**src/rtl/serial_subtractor.sv**
```systemverilog
// Bit-serial subtractor: computes diff = a - b one bit per clock, LSB first,
// through a single full-subtractor cell with a registered borrow. Operands are
// accepted on a valid/ready handshake and the result is held until consumed.
module serial_subtractor #(
  parameter int WIDTH = 4
) (
  input  logic             clock,
  input  logic             reset,
  input  logic [WIDTH-1:0] a,
  input  logic [WIDTH-1:0] b,
  input  logic             in_valid,
  output logic             in_ready,
  output logic [WIDTH-1:0] diff,
  output logic             borrow,
  output logic             overflow,
  output logic             out_valid,
  input  logic             out_ready,
  output logic             busy
);

  // Counter must also hold WIDTH itself after the final increment.
  localparam int CNT_W = $clog2(WIDTH + 1);

  typedef enum logic [1:0] {
    S_IDLE,
    S_RUN,
    S_DONE
  } state_t;

  state_t             r_state;
  state_t             w_state_next;

  logic [WIDTH-1:0]   r_sa;
  logic [WIDTH-1:0]   r_sb;
  logic [WIDTH-1:0]   r_res;
  logic               r_br;
  logic               r_a_msb;
  logic               r_b_msb;
  logic [CNT_W-1:0]   r_cnt;

  logic               w_accept;
  logic               w_last;
  logic               w_d;
  logic               w_br_next;

  assign w_accept = in_valid & (r_state == S_IDLE);
  assign w_last   = (r_cnt == CNT_W'(WIDTH - 1));

  // One full-subtractor cell working on the current LSBs of the shift registers.
  assign w_d       = r_sa[0] ^ r_sb[0] ^ r_br;
  assign w_br_next = (~r_sa[0] & r_sb[0]) | (~(r_sa[0] ^ r_sb[0]) & r_br);

  // State register.
  always_ff @(posedge clock) begin
    // NOTE: sequential state uses non-blocking assignments so every register
    // samples pre-edge values regardless of block ordering.
    if (reset) begin
      r_state <= S_IDLE;
    end else begin
      r_state <= w_state_next;
    end
  end

  // Next-state logic: IDLE -> RUN on handshake, RUN -> DONE on last bit,
  // DONE -> IDLE once the consumer takes the result.
  always_comb begin
    // NOTE: default assignment first so no path leaves the signal unassigned,
    // which would otherwise infer a latch.
    w_state_next = r_state;
    case (r_state)
      S_IDLE:  if (w_accept)  w_state_next = S_RUN;
      S_RUN:   if (w_last)    w_state_next = S_DONE;
      S_DONE:  if (out_ready) w_state_next = S_IDLE;
      default:                w_state_next = S_IDLE;
    endcase
  end

  // Handshake and status outputs decoded from the current state.
  always_comb begin
    in_ready  = 1'b0;
    busy      = 1'b0;
    out_valid = 1'b0;
    case (r_state)
      S_IDLE:  in_ready  = 1'b1;
      S_RUN:   busy      = 1'b1;
      S_DONE:  out_valid = 1'b1;
      default: in_ready  = 1'b0;
    endcase
  end

  // Datapath: load operands on handshake, then shift one bit per RUN edge.
  always_ff @(posedge clock) begin
    // NOTE: the datapath registers are reset too, because diff/borrow/overflow
    // are visible outputs that must read 0 straight after reset.
    if (reset) begin
      r_sa    <= '0;
      r_sb    <= '0;
      r_res   <= '0;
      r_br    <= 1'b0;
      r_a_msb <= 1'b0;
      r_b_msb <= 1'b0;
      r_cnt   <= '0;
    end else if (w_accept) begin
      r_sa    <= a;
      r_sb    <= b;
      r_br    <= 1'b0;
      r_cnt   <= '0;
      r_a_msb <= a[WIDTH-1];
      r_b_msb <= b[WIDTH-1];
    end else if (r_state == S_RUN) begin
      r_sa  <= r_sa >> 1;
      r_sb  <= r_sb >> 1;
      // Each new difference bit enters at the MSB; after WIDTH edges the
      // first-computed bit has reached position 0.
      r_res <= (r_res >> 1) | (WIDTH'(w_d) << (WIDTH - 1));
      r_br  <= w_br_next;
      r_cnt <= r_cnt + 1'b1;
    end
  end

  assign diff   = r_res;
  assign borrow = r_br;
  // Signed overflow only possible when operand signs differ; it shows up as
  // a result whose sign disagrees with the minuend.
  assign overflow = (r_a_msb != r_b_msb) & (r_res[WIDTH-1] != r_a_msb);

endmodule

```
**config.mk**
```make
export PLATFORM = asap7
export DESIGN_NAME = serial_subtractor
export DESIGN_NICKNAME = d
export VERILOG_FILES = /design/src/rtl/serial_subtractor.sv
export SDC_FILE = /design/constraint.sdc
export NUM_CORES = 1
export LEC_CHECK = 0
export BUFFER_PORTS_ARGS = -buffer_cell BUFx4_ASAP7_75t_R
export CAP_MARGIN = 20
export CORE_UTILIZATION = 40
export CORNER = TC
export DETAILED_ROUTE_END_ITERATION = 8
export PLACE_DENSITY = 0.68
export SLEW_MARGIN = 40
export SYNTH_ARGS = -nofsm -noshare
export SYNTH_HDL_FRONTEND = slang
export SYNTH_SLANG_ARGS = --single-unit
```
**constraint.sdc**
```tcl
# times in ps, capacitances in fF
create_clock -name clock -period 355 [get_ports clock]
set_input_delay 17.75 -clock clock [delete_from_list [all_inputs] [get_ports clock]]
set_output_delay 17.75 -clock clock [all_outputs]
set_load 5 [all_outputs]
```
# [Word-level counts from Yosys, hierarchy flattened]
# Cells that the tools add are included.
[op_classes] magnitude_cmp=0 n_shift=0 n_bitwise=11 reduce_logical=5 multipliers=0 n_mux=11 add_sub_neg=1 eq_ne=8 n_div=0
[op_table] op="$mux 4" n=4
[op_table] op="$mux 2" n=3
[op_table] op="$ne 2x2->1 const B" n=3
[op_table] op="$pmux 2 s3" n=1
[op_table] op="$and 1x1->1" n=4
[op_table] op="$or 3x4->4" n=1
[op_table] op="$add 3x1->3 const B" n=1
[op_table] op="$eq 3x2->1 const B" n=1
[op_table] op="$mux 1" n=3
[op_table] op="$not 1->1" n=3
[op_table] op="$reduce_and 3->1" n=1
[op_table] op="$eq 2x1->1 const B" n=1
[op_table] op="$eq 2x2->1 const B" n=1
[op_table] op="$logic_not 2->1" n=1
[op_table] op="$ne 1x1->1" n=2
[op_table] op="$reduce_and 2->1" n=1
[op_table] op="$reduce_bool 2->1" n=1
[op_table] op="$reduce_or 2->1" n=1
[op_table] op="$xor 1x1->1" n=2
[op_table] op="$or 1x1->1" n=1
[word_totals] mem_bits_rw=0 in_bits=12 output_inout_bits=9 memories=0 mem_bits_ro=0 word_cells=44 reg_bits=20 latch_bits=0

# [Logic depth before layout (Yosys ltp)]
# Gate-level depths: netlist of run 1.
[depth] ltp_word=4 mapped_depth=6 depth_no_buf=5

# [Worst setup path before layout of run 1]
# Ideal clock, no wire load.
[synth_timing] path_type="flip-flop to flip-flop" from="register r_state[0]" to="register r_sa[3]" t_required_ps=333.8 t_arrival_ps=186.4 stages_incl_launch_ff=7 path_slack_ps=147.4 setup_ps=21.2 path_cell_list="DFFHQNx1 INVx3 NAND2x2 INVx4 BUFx12f OR3x1 AOI21x1"
[synth_between] elab_chain_cells=3
[synth_rtl] element="from (decl)" line_no="30" text="state_t r_state;"
[synth_rtl] element="from (signal assigned)" line_no="60" text="r_state <= w_state_next;"
[synth_rtl] element="$logic_not 2->1" line_no="46" text="assign w_accept = in_valid & (r_state == S_IDLE);"
[synth_rtl] element="$and 1x1->1" line_no="46"
[synth_rtl] element="$mux 4 / $reduce_bool 2->1 (equally long branches)"
[synth_rtl] element="to (signal assigned)" line_no="111" text="r_sa <= r_sa >> 1;"
[synth_rtl] element="to (decl)" line_no="33" text="logic [WIDTH-1:0] r_sa;"
# Parallel ways exist; a longest one is shown, timed or not.
# A chain may end at the register's enable or synchronous reset.

# [Worst setup path in the final report of run 1]
[layout_timing] from="register r_state[0]" to="output port busy"
[layout_between] elab_chain_cells=2
[layout_rtl] element="$eq 2x1->1" line_no="83" text="case (r_state)"
[layout_rtl] element="$mux 1" line_no="83"
[layout_rtl] element="to (decl)" line_no="18" text="output logic busy"
# Every way passes these cells.

==> results of run 1 <==
[state kept, by name, summed over array words and instances, names as in the netlist]
register	flops
borrow	1
diff	4
r_a_msb	1
r_b_msb	1
r_cnt	3
r_sa	4
r_sb	4
r_state	2
[layout by cell type (no fill, tap or decap), types with 2 or more instances in the layout]
master    instances
OA211x2           5
OAI21x1           2
AND3x1            2
BUFx4            20
NAND2x1           4
AO21x1            3
INVx1            16
NOR2x1           10
OR3x1             7
AND2x2            5
OA21x2           10
AOI21x1           2
DFFHQNx1         20
BUFx2             5
AO32x1            6
[cell usage after synthesis (all sizes together)]
cell type  number  area [um^2]
DFFHQN         20        5.832
INV            18       0.8602
NOR2           10       0.8748
OA21           10        1.021
OR3             7       0.6124
AO32            6       0.6998
BUF             6       0.7144
AND2            5       0.4374
NAND2           5       0.4957
OA211           5       0.5832
AO21            3       0.2624
AND3            2       0.1750
AOI21           2       0.2333
OAI21           2       0.2333
XNOR2           2       0.3353
FA              1       0.2041
OR4             1       0.1021
[routing by layer]
layer,vias to the layer above,part of all wire [%]
M6,0,0
M5,0,4.1
M3,44,48
M4,14,8.1
M7,-,0
M2,486,39
M1,382,-
[report_power, final]
part           internal [mW]  total [mW]  switching (mW)
Sequential            0.0716      0.0747         0.00302
Clock                 0.0139      0.0348          0.0209
Combinational         0.0158      0.0317          0.0159
[cells by family after synthesis]
family | after synthesis | synth area share (%)
compound gates | 28 | 22.17
xor+xnor | 2 | 2.452
fa+ha+maj | 1 | 1.493
buf+inv | 24 | 11.51
flops | 20 | 42.64
simple gates | 30 | 19.72
[layout make-up]
class / instances / area share [%]
timing repair buffer: 22 / 13.09
tap: 42 / 7.330
multi-input combinational: 61 / 37.52
sequential: 20 / 34.90
clock buffer: 4 / 2.007
inverter: 18 / 5.148
[how the worst max path moves through the flow]
| stage | startpoint | to |
|---|---|---|
| 6_report | r_state[0]$_SDFFE_PP0P_ | busy |
| 3_3_place_gp | r_state[1]$_SDFFE_PP0P_ | r_state[1]$_SDFFE_PP0P_ |
| 4_1_cts | r_state[0]$_SDFFE_PP0P_ | busy |
| 3_5_place_dp | r_state[1]$_SDFFE_PP0P_ | r_state[1]$_SDFFE_PP0P_ |
| 2_1_floorplan | r_state[0]$_SDFFE_PP0P_ | r_sa[3]$_SDFFE_PP0P_ |
| 5_1_grt | r_state[0]$_SDFFE_PP0P_ | busy |
[worst reg2reg max path: cells and delay by family, from the launching register on]
family	cells	stage delay, ps
and+or+nand+nor	2	90
DFF	1	85
AOI/OAI and AO/OA	1	42
[through the flow]
stage	cells	instance area [um^2]	utilization, %	power [mW]
2_1_floorplan	105	13.68	-	0.1023
3_5_place_dp	161	16.23	49.53	0.1092
4_1_cts	167	16.71	51.00	0.1423
5_1_grt	167	16.71	51.00	0.1454
3_3_place_gp	161	16.23	49.53	0.1091
6_report	167	16.71	51.00	0.1412
==> impl_metrics.csv, run 1 <==
group,metric,value,unit
pwr,p_leak,14.54,nW
setup_path,cpLargestDelayFamily,"flip-flops",
routing,route.detailed.drc,0,
min_path,hold_path_end,"r_sb[3]$_SDFFE_PP0P_",
clock_tree,holdBufCountCts,2,
routing,wl_per_cell,1.323,um
setup_path,r2r-start,"r_state[1]$_SDFFE_PP0P_",
clock_tree,clk_pin_slew,35,ps
clock_tree,clk_latency,47,ps
clock_tree,cts_htree_levels,1,
global_route,grt_pass1_vias,908,
setup_path,critPathBufInv,3,
job,cap_violations,0,
sta,finalClockSkew,3.235,ps
sta,fin_crit,251.9,ps
floorplan,start_util,41.74,%
routing,wl,221,um
clock_tree,post-cts-setup-buffers,0,
pwr,p_per_area,8451,nW/um^2
global_route,grt-busiest-layer,"M2",
sta,slew_headroom,78.03,%
clock_tree,cts.sinks,20,
synthesis,yosysUniqueCellTypes,24,
outcome,status,"completed",
routing,vias,926,
synthesis,synth_seq_cells,20,
setup_path,path_max_fanout,15,
sta,fin_crit_sh,70.95,%
finish,seq_area,5.832,um^2
clock_tree,clockBufferDepth,2,
setup_path,cp.required,337,ps
global_route,grtUsageTotal,4.757,%
finish,n_fill_cell,183,
global_route,gr-usage-m3,9.521,%
min_path,whs_path_depth,3,
synthesis,avgSynthCellArea,0.1302,um^2
global_route,grt_use_m2,10.19,%
floorplan,die_w,7.847,um
placement,pre_cts_ws,140.7,ps
floorplan,fp.dieArea,61.58,um^2
finish,n_antenna_cell,0,
sta,tns,0,ps
setup_path,crit_cells,4,
global_route,grt_max_degree,16,
setup_path,r2r_setup_slack,137,ps
setup_path,reg2regPathDepth,3,
placement,portBuffers,20,
setup_path,path_class,"reg -> out",
finish,multi_input_area,6.269,um^2
routing,m3WireLength,106,um
sta,worstMarginPinSlew,70.29,ps
pwr,vdd_ir_drop_max,4.102,mV
sta,holdWs,1.618,ps
finish,layout-drive-gt1-share,40.00,%
routing,drtAntennaViolNets,0,
setup_path,critPathMaxStageDelay,81,ps
floorplan,die_y,7.847,um
global_route,grt_pass1_wl,369,um
setup_path,crit_path_end_kind,"output pin",
global_route,grt_use_m4,2.222,%
clock_tree,clockRootBuffer,"BUFx2",
clock_tree,cts_tree,"built",
min_path,hold_class,"in -> reg",
finish,synthToLayoutAreaGrowth,22.18,%
setup_path,slowest_stage,"DFFHQNx1",
sta,hold_viol,0,
floorplan,ios,21,
setup_path,rr_endpoint,"borrow$_SDFFE_PP0P_",
routing,first_pass_iters,3,
placement,hpwl,172,um
synthesis,synthCells,105,
min_path,hold_start,"b[3]",
synthesis,synth_area,13.68,um^2
routing,route.layer.m2.wl,87,um
setup_path,worst_setup_path_start_kind,"flop",
synthesis,ys_seq_area_share,42.64,%
clock_tree,numCtsBuffers,3,
floorplan,rows,21,
setup_path,path_cells,"INVx3 > NAND2x2 > INVx4 > BUFx4",
setup_path,crit_arrival,234,ps
synthesis,syn-num-nets,118,
sta,final_max_slew_viol_count,0,
routing,m4RoutedLength,18,um
synthesis,synth_warnings,1,
sta,worst_slack,103.1,ps
routing,drt_first_iter_violations,16,
sta,rsz0062_at_grt,"false",
global_route,overflow,0,
floorplan,floorplan.core_area,32.76,um^2
finish,layout.nets,139,
sta,max_freq,3.970,GHz
clock_tree,cts-resized-gates,0,
placement,finalWeightedCongestion,0.4776,
routing,vias_per_cell,5.545,
sta,setup_viol,0,
Note: power is estimated with default switching activity, not from simulation.
==> inputs of run 2 (changes only) <==
==> constraint.sdc (replaced) <==
# times in ps, capacitances in fF
create_clock -name clock -period 250 [get_ports clock]
set_input_delay 12.5 -clock clock [delete_from_list [all_inputs] [get_ports clock]]
set_output_delay 12.5 -clock clock [all_outputs]
set_load 5 [all_outputs]
==> impl_metrics.csv, run 2 (synthesized netlist as in run 1, its figures left out) <==
group,metric,value,unit
min_path,hold_class,"in -> reg",
routing,drt_first_iter_violations,34,
clock_tree,cts_tree,"built",
finish,stdcell_count,171,
pwr,vdd_ir_drop_max,7.561,mV
routing,m4RoutedLength,19,um
outcome,status,"completed",
finish,n_antenna_cell,0,
clock_tree,clockRootBuffer,"BUFx2",
sta,hold_viol,0,
routing,wl,227,um
setup_path,path_max_fanout,15,
global_route,overflow,0,
job,cap_violations,0,
sta,final_max_slew_viol_count,0,
floorplan,die_w,7.847,um
global_route,grt_pass1_wl,397,um
setup_path,cp.required,238,ps
routing,m3WireLength,110,um
clock_tree,clk_pin_slew,33,ps
routing,top_layer,"M5",
clock_tree,cts.sinks,20,
finish,layout.nets,143,
clock_tree,numCtsBuffers,3,
pwr,p_leak,15.05,nW
sta,rsz0062_at_grt,"false",
finish,final_cell_mix,"BUFx4 (20), DFFHQNx1 (19), INVx1 (16), OA21x2 (10), NOR2x1 (10)",
finish,n_fill_cell,185,
sta,slew_headroom,78.41,%
sta,fin_crit,237.4,ps
clock_tree,cts_htree_levels,1,
routing,wl_per_cell,1.327,um
pwr,p_per_area,11800,nW/um^2
setup_path,crit_arrival,225,ps
floorplan,floorplan.core_area,32.76,um^2
setup_path,path_class,"reg -> out",
global_route,grt_pass1_vias,956,
floorplan,fp.dieArea,61.58,um^2
setup_path,worst_setup_path_start_kind,"flop",
routing,first_pass_iters,3,
placement,portBuffers,20,
sta,finalClockSkew,4.068,ps
floorplan,start_util,41.74,%
finish,layout-drive-gt1-share,42.64,%
sta,max_freq,4.212,GHz
routing,vias_per_cell,5.474,
placement,finalWeightedCongestion,0.4748,
placement,hpwl,177.3,um
setup_path,crit_path_end_kind,"output pin",
floorplan,ios,21,
global_route,grt_max_degree,16,
clock_tree,clockBufferDepth,2,
routing,route.detailed.drc,0,
routing,drtAntennaViolNets,0,
global_route,grtUsageTotal,5.183,%
routing,vias,936,
sta,worstMarginPinSlew,69.09,ps
sta,fin_crit_sh,94.96,%
clock_tree,clk_latency,47,ps
placement,placed_cells,162,
finish,synthToLayoutAreaGrowth,24.52,%
floorplan,rows,21,
routing,route.layer.m2.wl,88,um
floorplan,die_y,7.847,um
sta,setup_viol,0,
finish,layout_commonest_cell,"BUFx4",
sta,tns,0,ps
## run 2: cell types whose count changed in the layout (fill, tap and decap cells not counted), sizes merged
| cell | previous run | this run |
|---|---|---|
| BUF | 26 | 30 |
## run 2: area by class of cell
| cell class | count | area [um^2] | share of cell area (%) |
|---|---|---|---|
| clock buffer | 4 | 0.3353 | 1.969 |
| timing repair buffer | 26 | 2.493 | 14.64 |
| sequential | 20 | 5.847 | 34.33 |
| tap | 42 | 1.225 | 7.192 |
| inverter | 18 | 0.8602 | 5.051 |
| multi-input combinational | 61 | 6.269 | 36.82 |
## run 2: repair_timing
action | CTS | global route
hold buffers | 5 | 0
setup buffers | 0 | 0
setup endpoints to repair | 0 | 1
endpoints found under the hold margin | 5 | 0
gates resized for setup | 0 | 1
## run 2: metrics by stage
| stage | power, mW | setup slack [ps] | hold slack [ps] | instance area, um^2 | utilization, % |
|---|---|---|---|---|---|
| after floorplan | 0.1452 | 42.45 | 24.92 | 13.68 | - |
| after global placement | 0.1549 | 44.95 | 39.83 | 16.32 | 49.80 |
| after detailed placement | 0.1552 | 41.34 | 39.67 | 16.32 | 49.80 |
| after CTS | 0.2021 | 9.687 | 6.783 | 17.01 | 51.94 |
| after global routing | 0.2077 | 2.498 | 4.851 | 17.03 | 51.98 |
| final | 0.2010 | 12.59 | 6.735 | 17.03 | 51.98 |
## run 2: final timing paths
path	from	endpoint	slack [ps]	cells after the start
worst max-delay path	r_state[1]$_SDFFE_PP0P_	busy	13	4
worst min-delay path	out_ready	r_state[1]$_SDFFE_PP0P_	7	4
worst max register to register	r_state[1]$_SDFFE_PP0P_	r_sb[3]$_SDFFE_PP0P_	36	6
worst min register to register	r_sa[3]$_SDFFE_PP0P_	r_sa[3]$_SDFFE_PP0P_	64	2
## run 2: power breakdown
part / internal, mW / switching [mW] / leakage [nW]
clock network: 0.0197 / 0.0291 / 0.341
registers: 0.102 / 0.00435 / 4.52
logic: 0.0231 / 0.0229 / 10.2
total: 0.145 / 0.0564 / 15.0
## run 2: routing by layer
metal  vias to the layer above  track usage (%)
M6                           0                0
M3                          49            10.48
M5                           0            1.297
M4                          16            3.264
M2                         481            10.40
M1                         390                -
M7                           -                0
## run 2: worst max-delay path: stages, from the launching register on
cell,delay (ps)
DFFHQNx1,70
BUFx3,32
NAND2x2,18
INVx4,18
BUFx4,37
==> inputs of run 3 (changes only) <==
--- a/config.mk
+++ b/config.mk
@@ -7,10 +7,10 @@
 export LEC_CHECK = 0
 export BUFFER_PORTS_ARGS = -buffer_cell BUFx4_ASAP7_75t_R
 export CAP_MARGIN = 20
-export CORE_UTILIZATION = 40
+export CORE_UTILIZATION = 25
 export CORNER = TC
 export DETAILED_ROUTE_END_ITERATION = 8
-export PLACE_DENSITY = 0.68
+export PLACE_DENSITY = 0.5
 export SLEW_MARGIN = 40
 export SYNTH_ARGS = -nofsm -noshare
 export SYNTH_HDL_FRONTEND = slang
==> impl_metrics.csv, run 3 (synthesized netlist as in run 1, its figures left out) <==
group,metric,value,unit
finish,post-route-cell-area,17.31,um^2
floorplan,rows,27,
sta,final_max_slew_viol_count,0,
setup_path,path_max_fanout,15,
finish,layout.nets,142,
setup_path,slowest_stage,"DFFHQNx1",
global_route,overflow,0,
sta,finalClockSkew,3.948,ps
outcome,status,"completed",
sta,slew_headroom,77.99,%
finish,layout-drive-gt1-share,42.19,%
clock_tree,clockBufferDepth,2,
pwr,vdd_ir_drop_max,1.849,mV
clock_tree,clockRootBuffer,"BUFx2",
routing,drt_first_iter_violations,10,
routing,first_pass_iters,3,
placement,placed_cells,173,
setup_path,cp.required,238,ps
finish,layout_commonest_cell,"BUFx4",
pwr,p_leak,14.90,nW
placement,place_area,16.58,um^2
finish,final_cell_mix,"BUFx4 (20), DFFHQNx1 (19), INVx1 (16), OA21x2 (10), NOR2x1 (10)",
routing,vias,933,
setup_path,path_class,"reg -> out",
global_route,grtUsageTotal,3.723,%
placement,finalWeightedCongestion,0.4870,
floorplan,die_w,9.396,um
placement,pre_cts_ws,34.11,ps
clock_tree,cts.sinks,20,
pwr,p_per_area,11730,nW/um^2
placement,portBuffers,20,
finish,seq_area,5.847,um^2
finish,n_antenna_cell,0,
floorplan,start_util,25.54,%
finish,utilization,32.33,%
routing,wl,255,um
setup_path,critPathBufInv,2,
sta,worstMarginPinSlew,70.44,ps
global_route,grt_pass1_vias,958,
setup_path,crit_arrival,225,ps
finish,stdcell_count,182,
sta,holdWs,5.934,ps
sta,hold_viol,0,
sta,setup_viol,0,
floorplan,die_y,9.396,um
floorplan,ios,21,
finish,n_fill_cell,257,
setup_path,cpLargestDelayFamily,"flip-flops",
routing,vias_per_cell,5.126,
clock_tree,numCtsBuffers,3,
finish,synthToLayoutAreaGrowth,26.55,%
placement,hpwl,196.7,um
setup_path,path_cells,"NAND2x2 > INVx4 > BUFx4",
clock_tree,clk_pin_slew,37,ps
clock_tree,clk_latency,47,ps
routing,route.detailed.drc,0,
clock_tree,cts_tree,"built",
finish,multi_input_area,6.269,um^2
setup_path,critPathMaxStageDelay,83,ps
setup_path,crit_path_end_kind,"output pin",
global_route,grt_max_degree,16,
routing,wl_per_cell,1.401,um
routing,drtAntennaViolNets,0,
floorplan,floorplan.core_area,53.54,um^2
global_route,grt_pass1_wl,413,um
sta,max_freq,4.207,GHz
sta,tns,0,ps
min_path,hold_class,"in -> reg",
sta,fin_crit,237.7,ps
job,cap_violations,0,
floorplan,fp.dieArea,88.28,um^2
setup_path,worst_setup_path_start_kind,"flop",
pwr,totalPowerFinal,203.0,uW
sta,rsz0062_at_grt,"false",
sta,fin_crit_sh,95.07,%
clock_tree,cts_htree_levels,1,
sta,worst_slack,12.32,ps
run 3: changes by cell type in the layout (fill, tap and decap cells not counted):
cell and delta:
BUFx2 -1
run 3: path summary, 6_finish.rpt:
path / endpoint / start / slack, ps / cells past startpoint
min: r_state[1]$_SDFFE_PP0P_ / out_ready / 6 / 4
min reg2reg: r_sb[3]$_SDFFE_PP0P_ / r_sb[3]$_SDFFE_PP0P_ / 69 / 2
max: busy / r_state[1]$_SDFFE_PP0P_ / 12 / 3
max reg2reg: borrow$_SDFFE_PP0P_ / r_state[0]$_SDFFE_PP0P_ / 26 / 4
run 3: layer usage:
metal	routed length (um)	global-route usage (%)
M3	131	7.852
M5	15	1.850
M6	0	0
M4	12	1.258
M7	0	0
M2	95	7.116
run 3: timing repair:
action | CTS | global route
gates cloned | 0 | 0
hold buffers | 4 | 0
setup buffers | 0 | 1
hold endpoints to repair | 5 | 0
endpoints found under the setup margin | 1 | 1
pin swaps | 0 | 0
resized for setup | 1 | 0
run 3: where the power goes:
group	switching [mW]	internal [mW]
clock	0.0304	0.0197
combinational	0.0235	0.0233
sequential	0.00423	0.102
total	0.0581	0.145
run 3: tightest hold or removal path: cells and delay by family:
kind,cells,cell delay (ps)
simple gates,2,23
buf+inv,1,20
compound gates,1,17
run 3: area by class of cell:
type | instances | area share (%)
Timing Repair Buffer | 25 | 13.98
Tap cell | 54 | 9.099
Sequential cell | 20 | 33.78
Inverter | 18 | 4.971
Clock buffer | 4 | 1.938
Multi-Input combinational cell | 61 | 36.23
